$ cat src/rtl/mux_arb_reg.sv
// mux_arb_reg: registered N:1 operand selector for the ALU datapath.
// Fixed-select or round-robin grant feeding one valid/ready output register.
module mux_arb_reg #(
   parameter int WIDTH = 4,
   parameter int N     = 4,
   parameter int SELW  = $clog2(N)
) (
   input  logic               clk,
   input  logic               rst_n,
   input  logic [N*WIDTH-1:0] in_data,
   input  logic [N-1:0]       in_valid,
   output logic [N-1:0]       in_ready,
   input  logic               mode,
   input  logic [SELW-1:0]    sel,
   output logic [WIDTH-1:0]   out_data,
   output logic [SELW-1:0]    out_src,
   output logic               out_valid,
   input  logic               out_ready
);

   logic [SELW-1:0]  ptr;
   logic [SELW-1:0]  ptr_nxt;
   logic [SELW-1:0]  gnt;
   logic             gnt_vld;
   logic             load_en;
   logic             xfer;
   logic [WIDTH-1:0] gnt_word;
   int               idx;

   assign load_en = !out_valid || out_ready;
   assign xfer    = gnt_vld && load_en;

   // Round-robin scan runs from the far end down so the entry nearest ptr wins.
   always_comb begin
      gnt     = '0;
      gnt_vld = 1'b0;
      idx     = 0;
      if (!mode) begin
         if (int'(sel) < N) begin
            if (in_valid[sel]) begin
               gnt     = sel;
               gnt_vld = 1'b1;
            end
         end
      end else begin
         for (int k = N - 1; k >= 0; k--) begin
            idx = int'(ptr) + k;
            if (idx >= N) begin
               idx = idx - N;
            end
            if (in_valid[idx]) begin
               gnt     = SELW'(idx);
               gnt_vld = 1'b1;
            end
         end
      end
   end

   assign gnt_word = in_data[int'(gnt)*WIDTH +: WIDTH];

   always_comb begin
      if (int'(gnt) == N - 1) begin
         ptr_nxt = '0;
      end else begin
         ptr_nxt = gnt + SELW'(1);
      end
   end

   always_comb begin
      in_ready = '0;
      if (rst_n && xfer) begin
         in_ready[gnt] = 1'b1;
      end
   end

   always_ff @(posedge clk or negedge rst_n) begin
      if (!rst_n) begin
         out_data  <= '0;
         out_src   <= '0;
         out_valid <= 1'b0;
         ptr       <= '0;
      end else if (load_en) begin
         if (xfer) begin
            out_data  <= gnt_word;
            out_src   <= gnt;
            out_valid <= 1'b1;
            if (mode) begin
               ptr <= ptr_nxt;
            end
         end else begin
            out_valid <= 1'b0;
         end
      end
   end

endmodule

$ cat config.mk
export PLATFORM = ihp-sg13g2
export DESIGN_NAME = mux_arb_reg
export DESIGN_NICKNAME = d
export VERILOG_FILES = /design/src/rtl/mux_arb_reg.sv
export SDC_FILE = /design/constraint.sdc
export NUM_CORES = 1
export LEC_CHECK = 0
export BUFFER_PORTS_ARGS = -buffer_cell sg13g2_buf_4
export CELL_PAD_IN_SITES_DETAIL_PLACEMENT = 1
export CELL_PAD_IN_SITES_GLOBAL_PLACEMENT = 2
export CORE_MARGIN = 22
export CORE_UTILIZATION = 30
export CTS_BUF_LIST = sg13g2_buf_16
export DETAILED_ROUTE_END_ITERATION = 16
export PLACE_DENSITY_LB_ADDON = 0.08
export SYNTH_ARGS = -nofsm -noshare
export SYNTH_HDL_FRONTEND = slang
export SYNTH_SLANG_ARGS = --single-unit
$ cat constraint.sdc
create_clock -name clk -period 1.6 [get_ports clk]
set_input_delay 0.16 -clock clk [delete_from_list [all_inputs] [get_ports clk]]
set_output_delay 0.16 -clock clk [all_outputs]
set_load 0.005 [all_outputs]
==> results of run 1 <==
[how the worst max path moves through the flow]
stage	from	depth (start not counted)	end
final	ptr[0]$_DFFE_PN0P_	8	in_ready[2]
after global routing	ptr[0]$_DFFE_PN0P_	8	in_ready[2]
after CTS	ptr[0]$_DFFE_PN0P_	8	in_ready[2]
after detailed placement	sel[0]	8	out_data[0]$_DFFE_PN0P_
after global placement	sel[0]	8	out_data[0]$_DFFE_PN0P_
after floorplan	sel[0]	7	out_data[3]$_DFFE_PN0P_
[routing by layer]
metal | up-vias | GRT usage [%] | routed length (microns)
Metal1 | 339 | - | -
Metal2 | 270 | 10.03 | 1764
Metal3 | 0 | 6.195 | 1275
Metal4 | 0 | 0 | 0
Metal5 | - | 0 | 0
[kinds of logic (layout without fill, tap and decap cells)]
family | after synthesis | count (layout) | synth area share, %
compound gates | 15 | 15 | 12.38
xor+xnor | 1 | 1 | 1.238
buf+inv | 7 | 49 | 5.418
simple gates | 24 | 24 | 17.65
flops | 9 | 9 | 37.62
mux | 12 | 12 | 25.70
[flip-flops by register name, summed over array words and instances, names as in the netlist]
signal,count
out_data,4
ptr,2
out_src,2
out_valid,1
[metrics by stage]
step           instances  util [%]  total power [mW]
2_1_floorplan         68         -            0.5784
3_3_place_gp         106     44.76            0.7149
3_5_place_dp         106     44.76            0.7189
4_1_cts              110     48.51             1.069
5_1_grt              110     48.51             1.106
6_report             110     48.51             1.056
[area by class of cell]
cell class                      count  area (sq um)  share of cell area (%)
Timing Repair Buffer               41         558.8                   30.53
Multi-Input combinational cell     52         667.7                   36.47
Clock inverter                      1         5.443                  0.2973
Inverter                            4         21.77                   1.189
Clock buffer                        3         136.1                   7.433
Sequential cell                     9         440.9                   24.08
[cells in the final DEF (no fill, tap or decap), drive strengths merged]
| master | Yosys | final |
|---|---|---|
| inv | 4 | 5 |
| nor2 | 3 | 3 |
| a21o | 1 | 1 |
| nand2 | 6 | 6 |
| and2 | 4 | 4 |
| mux2 | 8 | 8 |
| mux4 | 4 | 4 |
| o21ai | 7 | 7 |
| nand2b | 1 | 1 |
| nor2b | 5 | 5 |
| nor3 | 1 | 1 |
| xnor2 | 1 | 1 |
| a21oi | 5 | 5 |
| nand3b | 1 | 1 |
| dfrbpq | 9 | 9 |
| buf | 3 | 44 |
| nor4 | 1 | 1 |
| nand3 | 2 | 2 |
| a22oi | 2 | 2 |
[power by group]
group          total (mW)  internal, mW  switching, mW
registers           0.431         0.396         0.0350
logic               0.277         0.183         0.0940
clock network       0.348         0.274         0.0742
total                1.06         0.853          0.203
==> reports/metrics.yaml, run 1 <==
status: "finished, final reports clean"
grt_max_degree: 9
synthFlopType: "dfrbpq_1"
slowest_delay_ps: 220
cap_violations: 0
grt_use_total_pct: 3.927
slew_headroom_pct: 91.32
postPlaceCellArea_sq_um: 1689
synthCells: 68
cts_setup_buffers: 0
cts_buffer_depth: 2
numPortBuffers: 36
n_antenna_cell: 0
cp.arrival_ps: 1250
fp.dieW_microns: 106.5
crit_family: "buffers and inverters"
worstPathRequired_ps: 1440
setup-tns-final_ps: 0
yosys.area.top_type_share_pct: 37.62
syn-mean-instance-area_sq_um: 17.24
ys_ff_latch: 9
crit_slowest_cell: "dfrbpq_1"
synth_nets: 94
worstHoldPathType: "in2async"
dp_hpwl_mm: 2.708
overflow: 0
seq_area_frac_synth_pct: 37.62
crit_fanout: 7
cts_tree: "done"
die_h_microns: 106.5
worstReg2RegStart: "ptr[0]$_DFFE_PN0P_"
fin_nets: 137
fmax_mhz: 707.2
antenna_found_initial: 0
fin_crit_ps: 1414
fin_worst_skew_ps: 0.3962
clkSlewWorstSetupHoldPaths_ps: 20
drv_fanout: 0
synth.area.top_cells: "dfrbpq_1 (38%), mux4_1 (13%), mux2_1 (9.3%), o21ai_1 (5.4%), a21oi_1 (3.9%)"
ys_top_cells_by_count: "dfrbpq_1 (9), o21ai_1 (7), mux2_1 (6), nand2_1 (6)"
cp-start-kind: "flop"
path_cells: "inv_1, a21oi_1, o21ai_1, o21ai_1, buf_1, nor2b_1, nor2b_1, buf_4"
clock_sinks: 9
initial_core_util_pct: 31.06
clkLatencyLatePin_ps: 120
syn_area_sq_um: 1172
worst_pin_slew_ps: 217.7
yosysMostFrequentCell: "dfrbpq_1"
ff2ff_setup_slack_ps: 340
place.gp.congestion: 0.5247
timing_worst_setup_path_type: "reg2out"
reg2reg_depth: 8
drive_above_1_share_pct: 38.18
final_area_sq_um: 1831
powerDensity_nw_per_um2: 577.0
cts-root-buf: "buf_16"
worst-path-buf-inv: 3
fillers: 255
area_growth_pct: 56.19
cts_made_buffers: 3
viasPerCell: 5.536
slew_viol_final: 0
routed_wirelength_mm: 3.040
end_kind: "output pin"
yosysTopAreaCell: "dfrbpq_1"
drt_iter0_markers: 20
final.period_utilization_pct: 88.38
grt_setup_unrepaired: "false"
post_cts_resized: 0
coreArea_sq_um: 3774
wire_per_inst_microns: 27.64
synth.distinct_cells: 21
setup_ws_ps: 185.9
vias: 609
grt_pass1_vias: 726
dieArea_sq_um: 11340
r2r-end: "out_data[1]$_DFFE_PN0P_"
whs_ps: 217.1
num_io_pins: 37
setup_viol: 0
fp-row-count: 16
post-place-ws_ps: 257.6
ir_drop_mv: 1.948
grt_pass1_wl_mm: 4.723
p_leak_nw: 129.0
post-route-drc-count: 0
h-tree-depth: 1
dr.pass1.iters: 4
final-hold-violation-count: 0
synth_warnings: 1
drtAntennaViolNets: 0
taps: 0
cts_hold_buf: 0
Power figures use the tool's default switching activity.
==> run 2: changes to the inputs <==
--- a/config.mk
+++ b/config.mk
@@ -12,7 +12,9 @@
 export CORE_UTILIZATION = 30
 export CTS_BUF_LIST = sg13g2_buf_16
 export DETAILED_ROUTE_END_ITERATION = 16
+export HOLD_SLACK_MARGIN = 0.08
 export PLACE_DENSITY_LB_ADDON = 0.08
+export SETUP_SLACK_MARGIN = 0.2
 export SYNTH_ARGS = -nofsm -noshare
 export SYNTH_HDL_FRONTEND = slang
 export SYNTH_SLANG_ARGS = --single-unit
==> run 2 against run 1 <==
  * Design area is 1.5% higher
  * Clock skew is essentially flat
  * Largest power group unchanged
  * Global-route usage hardly changed
  * Utilization grew 0.72 points
  * Critical path depth is 2 lower
==> reports/metrics.yaml, run 2 (synthesis gave the netlist of run 1 again) <==
status: "finished, final reports clean"
grt_use_total_pct: 3.917  # -0.0095 points
fp-row-count: 16  # unchanged
fin_crit_ps: 1265  # -148.6 ps
setup-tns-final_ps: 0  # unchanged
numPortBuffers: 36  # unchanged
dp_cells: 106  # unchanged
crit_fanout: 7  # unchanged
setup_viol: 0  # unchanged
grt_pass1_vias: 724  # -0.28%
fin_worst_skew_ps: 0.3676  # -0.02853 ps
dr.pass1.iters: 4  # unchanged
utilization_pct: 49.23  # +0.72 points
p_leak_nw: 127.2  # -1.4%
cts-root-buf: "buf_16"
drtAntennaViolNets: 0  # unchanged
fin_nets: 139  # +1.5%
wire_per_inst_microns: 27.07  # -2.0%
drive_above_1_share_pct: 40.18  # +2.0 points
final-hold-violation-count: 0  # unchanged
top_register: "out_data"
overflow: 0  # unchanged
layout_commonest_cell: "buf_4"
worstReg2RegStart: "ptr[1]$_DFFE_PN0P_"
coreArea_sq_um: 3774  # unchanged
cts_made_buffers: 3  # unchanged
worst_pin_slew_ps: 219.1  # +1.405 ps
worstPathRequired_ps: 1440  # about the same
grt.busiest_layer: "Metal2"
slew_viol_final: 0  # unchanged
fmax_mhz: 790.2  # +12%
clkSlewWorstSetupHoldPaths_ps: 20  # about the same
use_metal2_pct: 9.987  # -0.045 points
dieArea_sq_um: 11340  # unchanged
n_antenna_cell: 0  # unchanged
timing_worst_setup_path_type: "reg2out"
layout_common_cells: "buf_4 (37), dfrbpq_1 (8), o21ai_1 (7), mux2_1 (6), buf_1 (6)"
top_regs: "out_data (4), out_src (2), ptr (2)"
metal3_wirelength_mm: 1.268  # -0.55%
antenna_found_initial: 0  # unchanged
cp.arrival_ps: 1110  # -140 ps
cts_buffer_depth: 2  # unchanged
final_area_sq_um: 1858  # +1.5%
wl_metal2_mm: 1.763  # about the same
drt_iter0_markers: 21  # +5.0%
ir_drop_mv: 1.948  # about the same
initial_core_util_pct: 31.06  # unchanged
fp.dieW_microns: 106.5  # unchanged
grt_max_degree: 9  # unchanged
dr_wl_metal4_microns: 0  # unchanged
viasPerCell: 5.473  # -1.1%
fin_cells: 112  # +1.8%
cap_violations: 0  # unchanged
dp_hpwl_mm: 2.708  # unchanged
powerDensity_nw_per_um2: 572.9  # -0.71%
clkLatencyLatePin_ps: 120  # about the same
largest_reg_flops: 4  # unchanged
h-tree-depth: 1  # unchanged
die_h_microns: 106.5  # unchanged
worstHoldPathType: "in2async"
worstSetupStartpoint: "ptr[1]$_DFFE_PN0P_"
grt_pass1_wl_mm: 4.708  # -0.32%
vias: 613  # +0.66%
total_power_mw: 1.064  # +0.76%
drv_fanout: 0  # unchanged
post-route-drc-count: 0  # unchanged
clock_sinks: 9  # unchanged
end_kind: "output pin"
final.period_utilization_pct: 79.09  # -9.3 points
routed_wirelength_mm: 3.032  # -0.26%
num_io_pins: 37  # unchanged
postPlaceCellArea_sq_um: 1689  # unchanged
cp-start-kind: "flop"
use_metal4_pct: 0  # unchanged
slew_headroom_pct: 91.26  # about the same
area_growth_pct: 58.51
taps: 0  # unchanged
grt_use_metal3_pct: 6.195  # unchanged
grt_setup_unrepaired: "false"
cts_tree: "done"
place.gp.congestion: 0.5247  # unchanged
==> run 2: power by group <==
part           internal [mW]  switching [mW]
combinational          0.188          0.0952
sequential             0.398          0.0350
clock                  0.274          0.0741
total                  0.860           0.204
==> run 2: cell type report <==
class	count	area, sq um
Fill cell	254	1916
Sequential cell	9	442.7
Inverter	4	21.77
Multi-Input combinational cell	52	671.3
Clock inverter	1	5.443
Timing Repair Buffer	43	580.6
Clock buffer	3	136.1
==> run 2: final timing paths <==
check,to,slack [ps],depth (start not counted)
max reg2reg,out_data[0]$_DFFE_PN0P_,350,7
min in group clk,out_valid$_DFFE_PN0P_,290,3
min reg2reg,out_data[0]$_DFFE_PN0P_,320,1
max,in_ready[0],330,6
max in group asynchronous,ptr[0]$_DFFE_PN0P_,1100,2
min,out_data[0]$_DFFE_PN0P_,220,1
==> run 2: routing by layer <==
metal	part of all wire, %	vias to the layer above
Metal3	42	0
Metal4	0	0
Metal1	-	343
Metal5	0	-
Metal2	58	270
==> run 2: repair_timing <==
action	CTS	global route
setup endpoints to repair	2	2
endpoints found under the hold margin	0	0
setup buffers	0	2
gates resized for setup	1	3
pin swaps	0	2
hold buffers	0	0
==> run 2: critical path, stage by stage (launching register included) <==
cell and delay, ps:
dfrbpq_1 240, nand3_1 130, o21ai_1 110, a21oi_1 60, a21o_2 200, nor3_1 130, buf_4 120
==> run 2: stage by stage <==
stage	hold WS, ps	worst slack (ps)
after floorplan	257.0	499.9
after global placement	311.8	265.7
after detailed placement	314.8	257.6
after CTS	214.6	234.5
after global routing	221.6	213.3
final	220.0	334.5
